--- config.mk ---
export PLATFORM = asap7
export DESIGN_NAME = mc_ctrl_fsm
export DESIGN_NICKNAME = d
export VERILOG_FILES = /design/src/rtl/ctrl_pkg.sv /design/src/rtl/mc_mem_watchdog.sv /design/src/rtl/mc_ctrl_fsm.sv
export SDC_FILE = /design/constraint.sdc
export NUM_CORES = 1
export LEC_CHECK = 0
export BUFFER_PORTS_ARGS = -buffer_cell BUFx2_ASAP7_75t_R
export CAP_MARGIN = 20
export CELL_PAD_IN_SITES_DETAIL_PLACEMENT = 0
export CELL_PAD_IN_SITES_GLOBAL_PLACEMENT = 2
export CORE_UTILIZATION = 29
export CORNER = TC
export CTS_BUF_LIST = BUFx8_ASAP7_75t_R BUFx16f_ASAP7_75t_R
export CTS_CLUSTER_SIZE = 25
export DETAILED_ROUTE_END_ITERATION = 8
export PLACE_DENSITY_LB_ADDON = 0.1
export SLEW_MARGIN = 40
export SYNTH_ARGS = -nofsm -noshare
export SYNTH_HDL_FRONTEND = slang
export SYNTH_SLANG_ARGS = --single-unit
export TNS_END_PERCENT = 1
--- constraint.sdc ---
# times in ps, capacitances in fF
create_clock -name clk -period 235 [get_ports clk]
set_input_delay 35.25 -clock clk [delete_from_list [all_inputs] [get_ports clk]]
set_output_delay 35.25 -clock clk [all_outputs]
set_load 3 [all_outputs]
--- src/rtl/ctrl_pkg.sv ---
// Shared definitions for the multicycle RV32I control FSM: state encoding,
// opcode values, ALU-op codes, datapath mux selects and the control bundle.
package ctrl_pkg;

  typedef enum logic [3:0] {
    S_FETCH,
    S_DECODE,
    S_MEMADR,
    S_MEMRD,
    S_MEMWB,
    S_MEMWR,
    S_EXEC_R,
    S_EXEC_I,
    S_LUI,
    S_ALUWB,
    S_JALR,
    S_JAL,
    S_BRANCH,
    S_TRAP
  } state_t;

  localparam logic [6:0] OP_LOAD  = 7'b0000011;
  localparam logic [6:0] OP_STORE = 7'b0100011;
  localparam logic [6:0] OP_R     = 7'b0110011;
  localparam logic [6:0] OP_I     = 7'b0010011;
  localparam logic [6:0] OP_BR    = 7'b1100011;
  localparam logic [6:0] OP_JAL   = 7'b1101111;
  localparam logic [6:0] OP_JALR  = 7'b1100111;
  localparam logic [6:0] OP_LUI   = 7'b0110111;
  localparam logic [6:0] OP_AUIPC = 7'b0010111;
  localparam logic [6:0] OP_FENCE = 7'b0001111;

  localparam logic [1:0] ALUOP_FUNCT = 2'b00;
  localparam logic [1:0] ALUOP_ADD   = 2'b01;
  localparam logic [1:0] ALUOP_SUB   = 2'b10;

  localparam logic [1:0] SRCA_PC    = 2'b00;
  localparam logic [1:0] SRCA_OLDPC = 2'b01;
  localparam logic [1:0] SRCA_RS1   = 2'b10;
  localparam logic [1:0] SRCA_ZERO  = 2'b11;

  localparam logic [1:0] SRCB_RS2  = 2'b00;
  localparam logic [1:0] SRCB_IMM  = 2'b01;
  localparam logic [1:0] SRCB_FOUR = 2'b10;

  localparam logic [1:0] RES_ALUOUT = 2'b00;
  localparam logic [1:0] RES_MEM    = 2'b01;
  localparam logic [1:0] RES_ALU    = 2'b10;

  // Everything the FSM drives into the datapath, decoded per state.
  typedef struct packed {
    logic       mem_req;
    logic       mem_we;
    logic       adr_src;
    logic       ir_we;
    logic       pc_we;
    logic       reg_we;
    logic       retire;
    logic [1:0] alusrc_a;
    logic [1:0] alusrc_b;
    logic [1:0] result_src;
    logic [1:0] alu_op;
  } ctrl_t;

endpackage

--- src/rtl/mc_mem_watchdog.sv ---
// Memory-stall watchdog: counts consecutive cycles a request waits without
// mem_ready and flags a timeout on the stall cycle that reaches the limit.
module mc_mem_watchdog #(
  parameter int MEM_WAIT_MAX = 0,
  parameter int WD_W         = 8
) (
  input  logic clk,
  input  logic rst_n,
  input  logic i_req,
  input  logic i_ready,
  output logic o_timeout
);

  localparam logic [WD_W-1:0] CNT_SAT = '1;

  logic [WD_W-1:0] r_cnt;
  logic            w_stall;

  assign w_stall = i_req & ~i_ready;

  // Stall counter: clears on completion or when no request is pending, saturates.
  always_ff @(posedge clk or negedge rst_n) begin
    if (!rst_n) begin
      r_cnt <= '0;
    end else if (!w_stall) begin
      r_cnt <= '0;
    end else if (r_cnt != CNT_SAT) begin
      r_cnt <= r_cnt + 1'b1;
    end
  end

  // A completing cycle is never a stall, so completion beats the threshold.
  generate
    if (MEM_WAIT_MAX == 0) begin : g_wd_off
      assign o_timeout = 1'b0;
    end else begin : g_wd_on
      localparam logic [WD_W-1:0] CNT_LAST = WD_W'(MEM_WAIT_MAX - 1);
      assign o_timeout = w_stall & (r_cnt == CNT_LAST);
    end
  endgenerate

endmodule

--- src/rtl/mc_ctrl_fsm.sv ---
// Multicycle RV32I main control FSM: fetch/decode/execute/memory/writeback
// sequencing, Moore-style control decode, sticky illegal and bus traps.
module mc_ctrl_fsm
  import ctrl_pkg::*;
#(
  parameter int MEM_WAIT_MAX = 0,
  parameter int WD_W         = 8
) (
  input  logic       clk,
  input  logic       rst_n,
  input  logic [6:0] opcode,
  input  logic       br_cond,
  input  logic       mem_ready,
  output logic       mem_req,
  output logic       mem_we,
  output logic       adr_src,
  output logic       ir_we,
  output logic       pc_we,
  output logic       reg_we,
  output logic [1:0] alusrc_a,
  output logic [1:0] alusrc_b,
  output logic [1:0] result_src,
  output logic [1:0] alu_op,
  output logic       retire,
  output logic       illegal,
  output logic       bus_err
);

  state_t r_state;
  state_t w_state_next;
  ctrl_t  w_ctrl;
  logic   w_mem_req;
  logic   w_timeout;
  logic   r_illegal;
  logic   r_bus_err;

  mc_mem_watchdog #(
    .MEM_WAIT_MAX(MEM_WAIT_MAX),
    .WD_W        (WD_W)
  ) u_wd (
    .clk      (clk),
    .rst_n    (rst_n),
    .i_req    (w_mem_req),
    .i_ready  (mem_ready),
    .o_timeout(w_timeout)
  );

  // State register.
  always_ff @(posedge clk or negedge rst_n) begin
    if (!rst_n) r_state <= S_FETCH;
    else        r_state <= w_state_next;
  end

  // Next-state logic.
  always_comb begin
    w_state_next = r_state;
    case (r_state)
      S_FETCH: begin
        if (mem_ready)      w_state_next = S_DECODE;
        else if (w_timeout) w_state_next = S_TRAP;
      end
      S_DECODE: begin
        case (opcode)
          OP_LOAD, OP_STORE: w_state_next = S_MEMADR;
          OP_R:              w_state_next = S_EXEC_R;
          OP_I:              w_state_next = S_EXEC_I;
          OP_BR:             w_state_next = S_BRANCH;
          OP_JAL:            w_state_next = S_JAL;
          OP_JALR:           w_state_next = S_JALR;
          OP_LUI:            w_state_next = S_LUI;
          OP_AUIPC:          w_state_next = S_ALUWB;
          OP_FENCE:          w_state_next = S_FETCH;
          default:           w_state_next = S_TRAP;
        endcase
      end
      S_MEMADR: w_state_next = opcode[5] ? S_MEMWR : S_MEMRD;
      S_MEMRD: begin
        if (mem_ready)      w_state_next = S_MEMWB;
        else if (w_timeout) w_state_next = S_TRAP;
      end
      S_MEMWR: begin
        if (mem_ready)      w_state_next = S_FETCH;
        else if (w_timeout) w_state_next = S_TRAP;
      end
      S_MEMWB:  w_state_next = S_FETCH;
      S_EXEC_R: w_state_next = S_ALUWB;
      S_EXEC_I: w_state_next = S_ALUWB;
      S_LUI:    w_state_next = S_ALUWB;
      S_ALUWB:  w_state_next = S_FETCH;
      S_JALR:   w_state_next = S_JAL;
      S_JAL:    w_state_next = S_ALUWB;
      S_BRANCH: w_state_next = S_FETCH;
      S_TRAP:   w_state_next = S_TRAP;
      default:  w_state_next = S_FETCH;
    endcase
  end

  // Sticky trap causes, cleared only by reset.
  always_ff @(posedge clk or negedge rst_n) begin
    if (!rst_n) begin
      r_illegal <= 1'b0;
      r_bus_err <= 1'b0;
    end else begin
      if (r_state == S_DECODE && w_state_next == S_TRAP) r_illegal <= 1'b1;
      if (w_timeout) r_bus_err <= 1'b1;
    end
  end

  // Output decode per state; unlisted fields stay zero.
  always_comb begin
    w_ctrl = '0;
    case (r_state)
      S_FETCH: begin
        w_ctrl.mem_req    = 1'b1;
        w_ctrl.alusrc_a   = SRCA_PC;
        w_ctrl.alusrc_b   = SRCB_FOUR;
        w_ctrl.alu_op     = ALUOP_ADD;
        w_ctrl.result_src = RES_ALU;
        w_ctrl.ir_we      = mem_ready;
        w_ctrl.pc_we      = mem_ready;
      end
      S_DECODE: begin
        w_ctrl.alusrc_a = SRCA_OLDPC;
        w_ctrl.alusrc_b = SRCB_IMM;
        w_ctrl.alu_op   = ALUOP_ADD;
        w_ctrl.retire   = (opcode == OP_FENCE);
      end
      S_MEMADR, S_JALR: begin
        w_ctrl.alusrc_a = SRCA_RS1;
        w_ctrl.alusrc_b = SRCB_IMM;
        w_ctrl.alu_op   = ALUOP_ADD;
      end
      S_MEMRD: begin
        w_ctrl.mem_req = 1'b1;
        w_ctrl.adr_src = 1'b1;
      end
      S_MEMWB: begin
        w_ctrl.reg_we     = 1'b1;
        w_ctrl.result_src = RES_MEM;
        w_ctrl.retire     = 1'b1;
      end
      S_MEMWR: begin
        w_ctrl.mem_req = 1'b1;
        w_ctrl.mem_we  = 1'b1;
        w_ctrl.adr_src = 1'b1;
        w_ctrl.retire  = mem_ready;
      end
      S_EXEC_R: begin
        w_ctrl.alusrc_a = SRCA_RS1;
        w_ctrl.alusrc_b = SRCB_RS2;
        w_ctrl.alu_op   = ALUOP_FUNCT;
      end
      S_EXEC_I: begin
        w_ctrl.alusrc_a = SRCA_RS1;
        w_ctrl.alusrc_b = SRCB_IMM;
        w_ctrl.alu_op   = ALUOP_FUNCT;
      end
      S_LUI: begin
        w_ctrl.alusrc_a = SRCA_ZERO;
        w_ctrl.alusrc_b = SRCB_IMM;
        w_ctrl.alu_op   = ALUOP_ADD;
      end
      S_ALUWB: begin
        w_ctrl.reg_we     = 1'b1;
        w_ctrl.result_src = RES_ALUOUT;
        w_ctrl.retire     = 1'b1;
      end
      S_JAL: begin
        w_ctrl.pc_we      = 1'b1;
        w_ctrl.result_src = RES_ALUOUT;
        w_ctrl.alusrc_a   = SRCA_OLDPC;
        w_ctrl.alusrc_b   = SRCB_FOUR;
        w_ctrl.alu_op     = ALUOP_ADD;
      end
      S_BRANCH: begin
        w_ctrl.alusrc_a   = SRCA_RS1;
        w_ctrl.alusrc_b   = SRCB_RS2;
        w_ctrl.alu_op     = ALUOP_SUB;
        w_ctrl.result_src = RES_ALUOUT;
        w_ctrl.pc_we      = br_cond;
        w_ctrl.retire     = 1'b1;
      end
      default: w_ctrl = '0;
    endcase
  end

  // Strobes are masked combinationally so they drop the moment reset asserts.
  assign w_mem_req  = w_ctrl.mem_req & rst_n;
  assign mem_req    = w_mem_req;
  assign mem_we     = w_ctrl.mem_we & rst_n;
  assign ir_we      = w_ctrl.ir_we & rst_n;
  assign pc_we      = w_ctrl.pc_we & rst_n;
  assign reg_we     = w_ctrl.reg_we & rst_n;
  assign retire     = w_ctrl.retire & rst_n;
  assign adr_src    = w_ctrl.adr_src;
  assign alusrc_a   = w_ctrl.alusrc_a;
  assign alusrc_b   = w_ctrl.alusrc_b;
  assign result_src = w_ctrl.result_src;
  assign alu_op     = w_ctrl.alu_op;
  assign illegal    = r_illegal;
  assign bus_err    = r_bus_err;

endmodule

==> flow_metrics.env, run 1 <==
export IMPL_outcome="finished with violations"
export IMPL_violations="negative setup slack"
export IMPL_worstMarginPinSlew_ps=45.9
export IMPL_tritoncts="built"
export IMPL_worstSetupEndpointType="output port"
export IMPL_p_total_uw=494
export IMPL_clockBufferDepth=2
export IMPL_cp_depth=5
export IMPL_synth_distinct_cells=24
export IMPL_setup_ws_ps=-38.2
export IMPL_synthFlopType="DFFASRHQNx1"
export IMPL_synth_area_leaders="DFFASRHQNx1, AND3x1, AO21x1"
export IMPL_critPathTopFamily="buffers and inverters"
export IMPL_rsz0062_at_grt="true"
export IMPL_async_flop_share_pct=100
export IMPL_clk_latency_ps=41
export IMPL_r2r_end="r_state[2]$_DFF_PN0_"
export IMPL_syn_cell_area_um2=10.7
export IMPL_initial_utilization_pct=30.0
export IMPL_fmax_mhz=3660
export IMPL_synth_xor_area_share_pct=4.51
export IMPL_cpMostUsedCell="BUFx6f"
export IMPL_p_per_area_mw_per_mm2=28100
export IMPL_slowest_stage="DFFASRHQNx1"
export IMPL_synth_compound_area_share_pct=28.3
export IMPL_post_dp_cell_area_um2=15.0
export IMPL_die_h_um=8.07
export IMPL_dpl_hpwl_um=220
export IMPL_critical_path_required_ps=200
export IMPL_synthCells=102
export IMPL_rows=22
export IMPL_wl_um=280
export IMPL_synth_most_common_cell="AND3x1"
export IMPL_start_kind="flop"
export IMPL_core_area_um2=35.6
export IMPL_finalCritPeriodShare_pct=116
export IMPL_peakVddDrop_mv=5.15
export IMPL_worstPathArrival_ps=238
export IMPL_finalSetupTns_ps=-420
export IMPL_cp_cell_sequence="BUFx3 -> BUFx6f -> OA21x2 -> OA211x2 -> BUFx6f"
export IMPL_die_area_um2=65.1
export IMPL_root_buffer="BUFx8"
export IMPL_yosysTopAreaCell="DFFASRHQNx1"
export IMPL_wire_per_inst_um=1.39
export IMPL_fin_crit_ps=273
export IMPL_die_x_um=8.07
export IMPL_clk_pin_slew_ps=9
export IMPL_drv_slew=0
export IMPL_cp_max_fo=4
export IMPL_drt_iter0_markers=24
export IMPL_num_vias=1142
export IMPL_area_delta_synth_final_pct=64.7
export IMPL_regToRegSetupSlack_ps=-20
export IMPL_crit_type="reg2out"
export IMPL_place_gp_congestion=0.461
export IMPL_grt_usage_pct=5.15
export IMPL_max_stage_delay_ps=70
export IMPL_drc_errors=0
export IMPL_drv_cap=0
export IMPL_antenna_left=0
export IMPL_place_ws_ps=-3.77
export IMPL_htree_levels=1
export IMPL_maxSlewHeadroom_pct=85.6
export IMPL_synth_simple_area_share_pct=38.3
export IMPL_path_buf_inv=3
export IMPL_finalClockSkew_ps=0.711
export IMPL_num_antenna_cells=0
export IMPL_netlist_area_leader_share_pct=17.8
export IMPL_cts_sinks=5
export IMPL_hold_viol=0
export IMPL_cts_made_buffers=3
export IMPL_hold_class="in2async"
export IMPL_viasPerCell=5.68
export IMPL_grt_pass1_wl_um=442
export IMPL_leakagePower_uw=0.0168
export IMPL_grt_start_max_net_pins=18
export IMPL_fin_nets=169
export IMPL_layout_drive_gt1_share_pct=53.5
export IMPL_synth_comb_area_leader="simple AND/OR/NAND/NOR gates"
export IMPL_io_buffers=26
export IMPL_grt_pass1_vias=1078
export IMPL_synth_seq_area_share_pct=17.8
export IMPL_synth_seq_cells=5
export IMPL_post_route_cell_area_um2=17.6
export IMPL_timing_rr_start="r_state[0]$_DFF_PN0_"
export IMPL_syn_avg_cell_area_um2=0.105
export IMPL_yosysWarningCount=1
export IMPL_synth_commonest_cells="AND3x1, INVx1, AO21x1"
export IMPL_firstDrtPassIters=2
export IMPL_finalSetupViolCount=18
export IMPL_ff2ff_path_depth=7
export IMPL_pin_count=28
export IMPL_overflow=0
export IMPL_synth_fa_ha_area_share_pct=0
==> flip-flops by register name, summed over array words and instances, names as in the netlist <==
| register | cells |
|---|---|
| r_state | 4 |
| illegal | 1 |
==> timing repair <==
item                                    in CTS  in global routing
pin swaps                                   11                  2
endpoints found under the setup margin      16                 18
hold buffers                                 1                  0
setup buffers                                4                  8
resized for setup                           25                  4
endpoints found under the hold margin        5                  0
==> layer usage <==
metal / wire length (um) / track usage [%] / up-vias
M7: 0 / 0 / -
M3: 137 / 10.7 / 68
M6: 0 / 0 / 0
M4: 24 / 1.26 / 16
M1: - / - / 466
M2: 102 / 10.5 / 592
M5: 14 / 2.58 / 0
==> cells in the final DEF, fill, tap and decap left out, types with 2 or more instances in the layout <==
| cell type | count |
|---|---|
| AND4x1 | 3 |
| XNOR2x2 | 3 |
| AO21x1 | 10 |
| AND2x4 | 2 |
| NAND2x1 | 5 |
| OA21x2 | 5 |
| BUFx6f | 11 |
| INVx1 | 12 |
| OR3x1 | 5 |
| AND3x1 | 11 |
| AND3x2 | 2 |
| BUFx8 | 3 |
| AOI21x1 | 2 |
| BUFx2 | 15 |
| BUFx4f | 2 |
| NOR2x1 | 3 |
| TIEHIx1 | 5 |
| DFFASRHQNx1 | 5 |
| OR4x1 | 2 |
| AND2x2 | 7 |
| AO32x1 | 5 |
| BUFx3 | 27 |
| OA211x2 | 3 |
==> kinds of logic (layout without fill, tap and decap cells) <==
family                 after synthesis  in the layout
AO/OA/AOI/OAI                       28             28
XOR/XNOR                             3              3
buffers and inverters               20             71
flip-flops                           5              5
other                                2              6
AND/OR/NAND/NOR                     44             44
==> report_power, final <==
| part | switching (uW) | internal, uW |
|---|---|---|
| clock network | 11.1 | 43.6 |
| logic | 173 | 223 |
| registers | 8.59 | 34.6 |
| total | 192 | 301 |
==> cell type report <==
cell class	count	area [um2]
clock buffer	3	0.525
clock inverter	1	0.0437
fill	210	18.0
inverter	12	0.539
multi-input combinational	75	7.74
sequential	5	1.90
tap	44	1.28
tie	6	0.262
timing repair buffer	55	5.29
==> worst max-delay path by stage <==
stage                         startpoint  slack [ps]  endpoint
global placement    r_state[2]$_DFF_PN0_          -2     pc_we
detailed placement  r_state[2]$_DFF_PN0_          -4     pc_we
global route        r_state[0]$_DFF_PN0_         -42    retire
finish              r_state[0]$_DFF_PN0_         -38    retire
CTS                 r_state[0]$_DFF_PN0_         -38    retire
floorplan           r_state[2]$_DFF_PN0_           3     pc_we
==> stage by stage <==
step | utilization, % | hold slack, ps | cells
3_5_place_dp | 42.3 | 37.5 | 184
4_1_cts | 47.0 | 11.6 | 193
6_report | 49.4 | 10.8 | 201
2_1_floorplan | - | 14.1 | 106
3_3_place_gp | 42.3 | 37.4 | 184
5_1_grt | 49.4 | 14.1 | 201
Note: power is estimated with default switching activity, not from simulation.
==> run 2, diff against run 1 <==
--- a/config.mk
+++ b/config.mk
@@ -9,14 +9,17 @@
 export CAP_MARGIN = 20
 export CELL_PAD_IN_SITES_DETAIL_PLACEMENT = 0
 export CELL_PAD_IN_SITES_GLOBAL_PLACEMENT = 2
-export CORE_UTILIZATION = 29
+export CORE_UTILIZATION = 32
 export CORNER = TC
 export CTS_BUF_LIST = BUFx8_ASAP7_75t_R BUFx16f_ASAP7_75t_R
 export CTS_CLUSTER_SIZE = 25
 export DETAILED_ROUTE_END_ITERATION = 8
+export MAX_ROUTING_LAYER = M5
 export PLACE_DENSITY_LB_ADDON = 0.1
 export SLEW_MARGIN = 40
 export SYNTH_ARGS = -nofsm -noshare
 export SYNTH_HDL_FRONTEND = slang
+export SYNTH_HIERARCHICAL = 1
+export SYNTH_MINIMUM_KEEP_SIZE = 0
 export SYNTH_SLANG_ARGS = --single-unit
 export TNS_END_PERCENT = 1
==> run 2 against run 1 <==
The run still ends with negative setup slack unresolved; synthesized area increased by 26%; synthesized cell count rose by 20%; register-to-register slack better by 15 ps; sequential share of layout area up 0.67 points; non-clock buffer count shrank 1; sequential power up 6.0%; first-iteration DRC count is 54% higher; via count is 14% higher; setup slack got worse by 6.7 ps; clock power about the same; clock-buffer cell count unchanged; critical path type unchanged.
==> flow_metrics.env, run 2 <==
export IMPL_outcome="finished with violations"
export IMPL_violations="negative setup slack"
export IMPL_cts_hold_buf=0
export IMPL_initial_utilization_pct=33.6
export IMPL_drt_iter0_markers=37
export IMPL_dpl_hpwl_um=272
export IMPL_die_x_um=8.48
export IMPL_grt_use_m2_pct=15.3
export IMPL_dpl_cell_count=208
export IMPL_busiest_layer="M2"
export IMPL_synthFlopType="DFFASRHQNx1"
export IMPL_syn_cell_area_um2=13.4
export IMPL_num_vias=1307
export IMPL_clockBufferDepth=2
export IMPL_drv_cap=0
export IMPL_synth_seq_area_share_pct=16.9
export IMPL_area_delta_synth_final_pct=47.9
export IMPL_place_ws_ps=-10.8
export IMPL_antenna_left=0
export IMPL_clk_pin_slew_ps=9
export IMPL_worstSetupEndpointType="output port"
export IMPL_drv_slew=0
export IMPL_cp_cell_sequence="BUFx3 -> AND2x2 -> AO21x1 -> AO22x1 -> BUFx2"
export IMPL_finalSetupViolCount=16
export IMPL_setup_ws_ps=-45.0
export IMPL_maxSlewHeadroom_pct=80.1
export IMPL_clk_latency_ps=41
export IMPL_max_stage_delay_ps=70
export IMPL_synthCells=122
export IMPL_hold_viol=0
export IMPL_root_buffer="BUFx8"
export IMPL_regToRegSetupSlack_ps=-5
export IMPL_leakagePower_uw=0.0189
export IMPL_synth_distinct_cells=34
export IMPL_io_buffers=27
export IMPL_num_antenna_cells=0
export IMPL_crit_type="reg2out"
export IMPL_ff2ff_path_depth=7
export IMPL_fin_nets=187
export IMPL_netlist_area_leader_share_pct=16.9
export IMPL_tritoncts="built"
export IMPL_overflow=0
export IMPL_async_flop_share_pct=100
export IMPL_die_h_um=8.48
export IMPL_grt_pass1_vias=1261
export IMPL_grt_pass1_wl_um=585
export IMPL_slowest_stage="DFFASRHQNx1"
export IMPL_die_area_um2=71.9
export IMPL_gr_usage_m3_pct=12.7
export IMPL_fmax_mhz=3570
export IMPL_worstMarginPinSlew_ps=63.8
export IMPL_r2r_end="r_state[2]$_DFF_PN0_"
export IMPL_cts_sinks=6
export IMPL_layout_drive_gt1_share_pct=51.7
export IMPL_layout_common_cells="BUFx3, BUFx2, AO21x1, INVx1, BUFx6f"
export IMPL_finalSetupTns_ps=-466
export IMPL_wire_per_inst_um=1.63
export IMPL_synth_commonest_cells="AO21x1, AND2x2, INVx1"
export IMPL_grt_m4_usage_pct=1.91
export IMPL_yosysTopAreaCell="DFFASRHQNx1"
export IMPL_synth_most_common_cell="AO21x1"
export IMPL_post_dp_cell_area_um2=17.8
export IMPL_hold_class="in2async"
export IMPL_largest_register_ffs=4
export IMPL_yosysWarningCount=33
export IMPL_viasPerCell=5.94
export IMPL_synth_seq_cells=6
export IMPL_p_total_uw=524
export IMPL_critPathTopFamily="flip-flops"
export IMPL_p_per_area_mw_per_mm2=26400
export IMPL_pin_count=28
export IMPL_start_kind="flop"
export IMPL_synth_area_leaders="DFFASRHQNx1, AO21x1, AND2x2"
export IMPL_timing_rr_start="r_state[2]$_DFF_PN0_"
export IMPL_grt_usage_pct=8.62
export IMPL_core_area_um2=39.9
export IMPL_wl_um=358
export IMPL_path_buf_inv=2
export IMPL_drc_errors=0
export IMPL_finalClockSkew_ps=0.511
export IMPL_rsz0062_at_grt="true"
export IMPL_fin_crit_ps=280
export IMPL_critical_path_required_ps=200
export IMPL_firstDrtPassIters=4
export IMPL_place_gp_congestion=0.531
export IMPL_cp_max_fo=9
export IMPL_final_common_cell="BUFx3"
export IMPL_post_route_cell_area_um2=19.9
export IMPL_top_register="r_state"
export IMPL_peakVddDrop_mv=6.59
export IMPL_htree_levels=1
export IMPL_grt_start_max_net_pins=15
export IMPL_finalCritPeriodShare_pct=119
export IMPL_rows=23
export IMPL_worstPathArrival_ps=245
export IMPL_syn_avg_cell_area_um2=0.110
export IMPL_cts_made_buffers=3
export IMPL_finalNonFillerCells=220
run 2: cell count changes in the layout (fill, tap and decap cells not counted), sizes merged, moves of 2 or more:
cell   delta
AND2      +4
OA21      +4
NOR2      +3
AO221     +3
XNOR2     -3
OR3       -2
XOR2      +2
AO32      -3
AO21      +4
run 2: final cells by class:
| cell class | count | area (um2) |
|---|---|---|
| inverters | 13 | 0.612 |
| clock buffers | 3 | 0.525 |
| fillers | 237 | 20.0 |
| tie cells | 7 | 0.306 |
| multi-input cells | 91 | 9.62 |
| repair buffers | 54 | 5.18 |
| well taps | 46 | 1.34 |
| flip-flops and latches | 6 | 2.27 |
run 2: report_power, final:
| group | switching (uW) | leakage (uW) | internal [uW] | total, uW |
|---|---|---|---|---|
| combinational | 187 | 0.0171 | 236 | 424 |
| sequential | 7.07 | 0.00107 | 38.8 | 45.8 |
| clock | 11.7 | 0.000716 | 42.9 | 54.7 |
| total | 206 | 0.0189 | 318 | 524 |
run 2: worst max path at each step:
stage	start	end	slack [ps]	depth (start not counted)
after detailed placement	r_state[2]$_DFF_PN0_	mem_req	-11	6
final	r_state[2]$_DFF_PN0_	alusrc_b[0]	-45	5
after global routing	r_state[2]$_DFF_PN0_	mem_req	-52	6
after floorplan	r_state[2]$_DFF_PN0_	pc_we	-0.8	4
after CTS	r_state[2]$_DFF_PN0_	alusrc_b[0]	-45	5
after global placement	r_state[2]$_DFF_PN0_	mem_req	-10	6
run 2: stage by stage:
step,hold slack (ps),utilization [%]
after global placement,53.8,44.6
after CTS,16.9,49.4
after floorplan,14.1,-
after global routing,19.0,49.8
after detailed placement,54.3,44.6
final,16.7,49.8
run 2: kinds of logic after synthesis:
kind of cell              Yosys count  synth area share [%]
DFF                                 6                  16.9
buffers and inverters              23                  11.7
and+or+nand+nor                    52                  37.6
xor gates and xnor gates            2                  2.50
AOI/OAI and AO/OA                  37                  30.6
other                               2                 0.651
run 2: what timing repair did:
action                                 4_1_cts  5_1_grt
gates cloned                                 0        0
pin swaps                                   11        3
setup endpoints to repair                   14       17
endpoints found under the hold margin        0        0
setup buffers                                8        1
gates resized for setup                     20        3
run 2: layer usage:
metal	vias to the layer above	wire, um
M1	530	-
M2	691	144
M3	66	172
M4	20	29
M5	0	12
M6	0	0
M7	-	0
==> run 3, diff against run 2 <==
--- a/config.mk
+++ b/config.mk
@@ -9,6 +9,7 @@
 export CAP_MARGIN = 20
 export CELL_PAD_IN_SITES_DETAIL_PLACEMENT = 0
 export CELL_PAD_IN_SITES_GLOBAL_PLACEMENT = 2
+export CORE_MARGIN = 1.2
 export CORE_UTILIZATION = 32
 export CORNER = TC
 export CTS_BUF_LIST = BUFx8_ASAP7_75t_R BUFx16f_ASAP7_75t_R
==> run 3 against run 2 <==
The flow still finishes with violations (negative setup slack); sequential power increased by 7.0%; setup slack got worse by 7.9 ps; final cell count unchanged; global-route usage decreased by 1.3 points; core utilization decreased by 0.26 points; power increased by 0.39%; largest cell class unchanged; register-to-register slack got worse by 9.8 ps; maximum frequency decreased by 2.8%; first-iteration DRC count decreased by 27%; hold slack got worse by 3.0 ps; critical endpoint is now mem_req; via count decreased by 0.84%; final area decreased by 0.51%.
==> flow_metrics.env, run 3 (synthesized netlist as in run 2, its figures left out) <==
export IMPL_layout_common_cells="BUFx3, BUFx2, AO21x1, AND2x2"
export IMPL_critical_path_required_ps=200
export IMPL_num_vias=1296
export IMPL_dpl_cell_count=213
export IMPL_clk_pin_slew_ps=9
export IMPL_antenna_left=0
export IMPL_largest_register_ffs=4
export IMPL_finalClockSkew_ps=0.807
export IMPL_outcome="finished with violations"
export IMPL_htree_levels=1
export IMPL_fmax_mhz=3470
export IMPL_place_gp_congestion=0.513
export IMPL_finalNonFillerCells=220
export IMPL_start_kind="flop"
export IMPL_cts_made_buffers=3
export IMPL_drv_cap=0
export IMPL_tritoncts="built"
export IMPL_viasPerCell=5.89
export IMPL_rows=23
export IMPL_drv_slew=0
export IMPL_violations="negative setup slack"
export IMPL_hold_class="in2async"
export IMPL_timing_rr_start="r_state[2]$_DFF_PN0_"
export IMPL_crit_start="r_state[2]$_DFF_PN0_"
export IMPL_overflow=0
export IMPL_p_per_area_mw_per_mm2=26600
export IMPL_top_register="r_state"
export IMPL_cp_cell_sequence="BUFx3 -> XOR2x1 -> AND3x2 -> OR2x2 -> AND2x4 -> BUFx6f"
export IMPL_finalSetupViolCount=16
export IMPL_die_x_um=8.88
export IMPL_final_common_cell="BUFx3"
export IMPL_cts_sinks=6
export IMPL_drt_iter0_markers=27
export IMPL_area_delta_synth_final_pct=47.1
export IMPL_die_area_um2=78.8
export IMPL_dpl_hpwl_um=282
export IMPL_io_buffers=27
export IMPL_grt_pass1_vias=1265
export IMPL_hold_viol=0
export IMPL_worstPathArrival_ps=253
export IMPL_grt_start_max_net_pins=17
export IMPL_leakagePower_uw=0.0185
export IMPL_rsz0062_at_grt="true"
export IMPL_setup_ws_ps=-52.9
export IMPL_place_ws_ps=-9.46
export IMPL_initial_utilization_pct=33.6
export IMPL_die_h_um=8.88
export IMPL_clk_latency_ps=41
export IMPL_num_antenna_cells=0
export IMPL_fin_crit_ps=288
export IMPL_finalCritPeriodShare_pct=123
export IMPL_firstDrtPassIters=3
export IMPL_maxSlewHeadroom_pct=79.6
export IMPL_slowest_stage="DFFASRHQNx1"
export IMPL_pin_count=28
export IMPL_max_stage_delay_ps=70
export IMPL_peakVddDrop_mv=6.68
export IMPL_cp_max_fo=6
export IMPL_grt_pass1_wl_um=576
export IMPL_holdWs_ps=13.8
export IMPL_post_route_cell_area_um2=19.8
export IMPL_worstMarginPinSlew_ps=65.4
export IMPL_grt_usage_pct=7.35
export IMPL_fin_nets=187
export IMPL_clockBufferDepth=2
export IMPL_p_total_uw=526
export IMPL_core_area_um2=39.9
export IMPL_post_dp_cell_area_um2=18.2
export IMPL_layout_drive_gt1_share_pct=52.9
export IMPL_crit_type="reg2out"
export IMPL_root_buffer="BUFx8"
export IMPL_wire_per_inst_um=1.58
export IMPL_drc_errors=0
export IMPL_worstSetupEndpointType="output port"
export IMPL_wl_um=347
-- run 3: cell types whose count changed in the layout (fill, tap and decap cells not counted) --
cell	delta
AND2x2	+1
AND2x4	-1
BUFx2	-1
BUFx3	+2
BUFx4f	+1
BUFx6f	-2
INVx1	-2
INVx2	+2
-- run 3: power breakdown --
group,internal [uW],leakage [uW],total [uW],switching (uW)
clock,42.9,0.000716,54.7,11.7
sequential,38.8,0.00107,49.0,10.2
combinational,239,0.0167,422,184
total,321,0.0185,526,206
-- run 3: critical path: cells and delay by family (launching register included) --
family	cells	cell delay (ps)
xor+xnor	1	26
buf+inv	2	50
flops	1	70
simple gates	3	64
-- run 3: through the flow --
step	utilization [%]	TNS, ps
6_report	49.5	-515
5_1_grt	49.5	-628
4_1_cts	47.8	-529
3_5_place_dp	45.6	-23.7
3_3_place_gp	45.6	-22.5
2_1_floorplan	-	-0.836
-- run 3: final timing paths --
check | to | slack (ps) | depth (start not counted)
worst max-delay path | mem_req | -53 | 6
max in group asynchronous | r_state[1]$_DFF_PN0_ | 208 | 2
min in group clk | bus_err$_DFFE_PN0P_ | 54 | 1
worst max register to register | r_state[3]$_DFF_PN0_ | -15 | 7
worst min-delay path | r_state[0]$_DFF_PN0_ | 14 | 2
worst min register to register | bus_err$_DFFE_PN0P_ | 54 | 1
-- run 3: per-layer routing --
metal	global-route usage (%)	up-vias	wire length (um)
M7	-	-	0
M6	-	0	0
M5	1.97	0	17
M4	1.47	21	21
M3	10.8	64	169
M2	13.2	680	139
M1	-	531	-
-- run 3: layout make-up --
cell class	count	area (um2)
sequential	6	2.27
tap	46	1.34
fill	231	20.1
tie	7	0.306
inverter	13	0.642
timing repair buffer	54	5.10
multi-input combinational	91	9.56
clock buffer	3	0.525
-- run 3: what timing repair did --
item | 4_1_cts | 5_1_grt
endpoints found under the hold margin | 6 | 0
gates resized for setup | 8 | 18
hold buffers | 1 | 0
endpoints found under the setup margin | 14 | 18
setup buffers | 1 | 2
pin swaps | 3 | 7
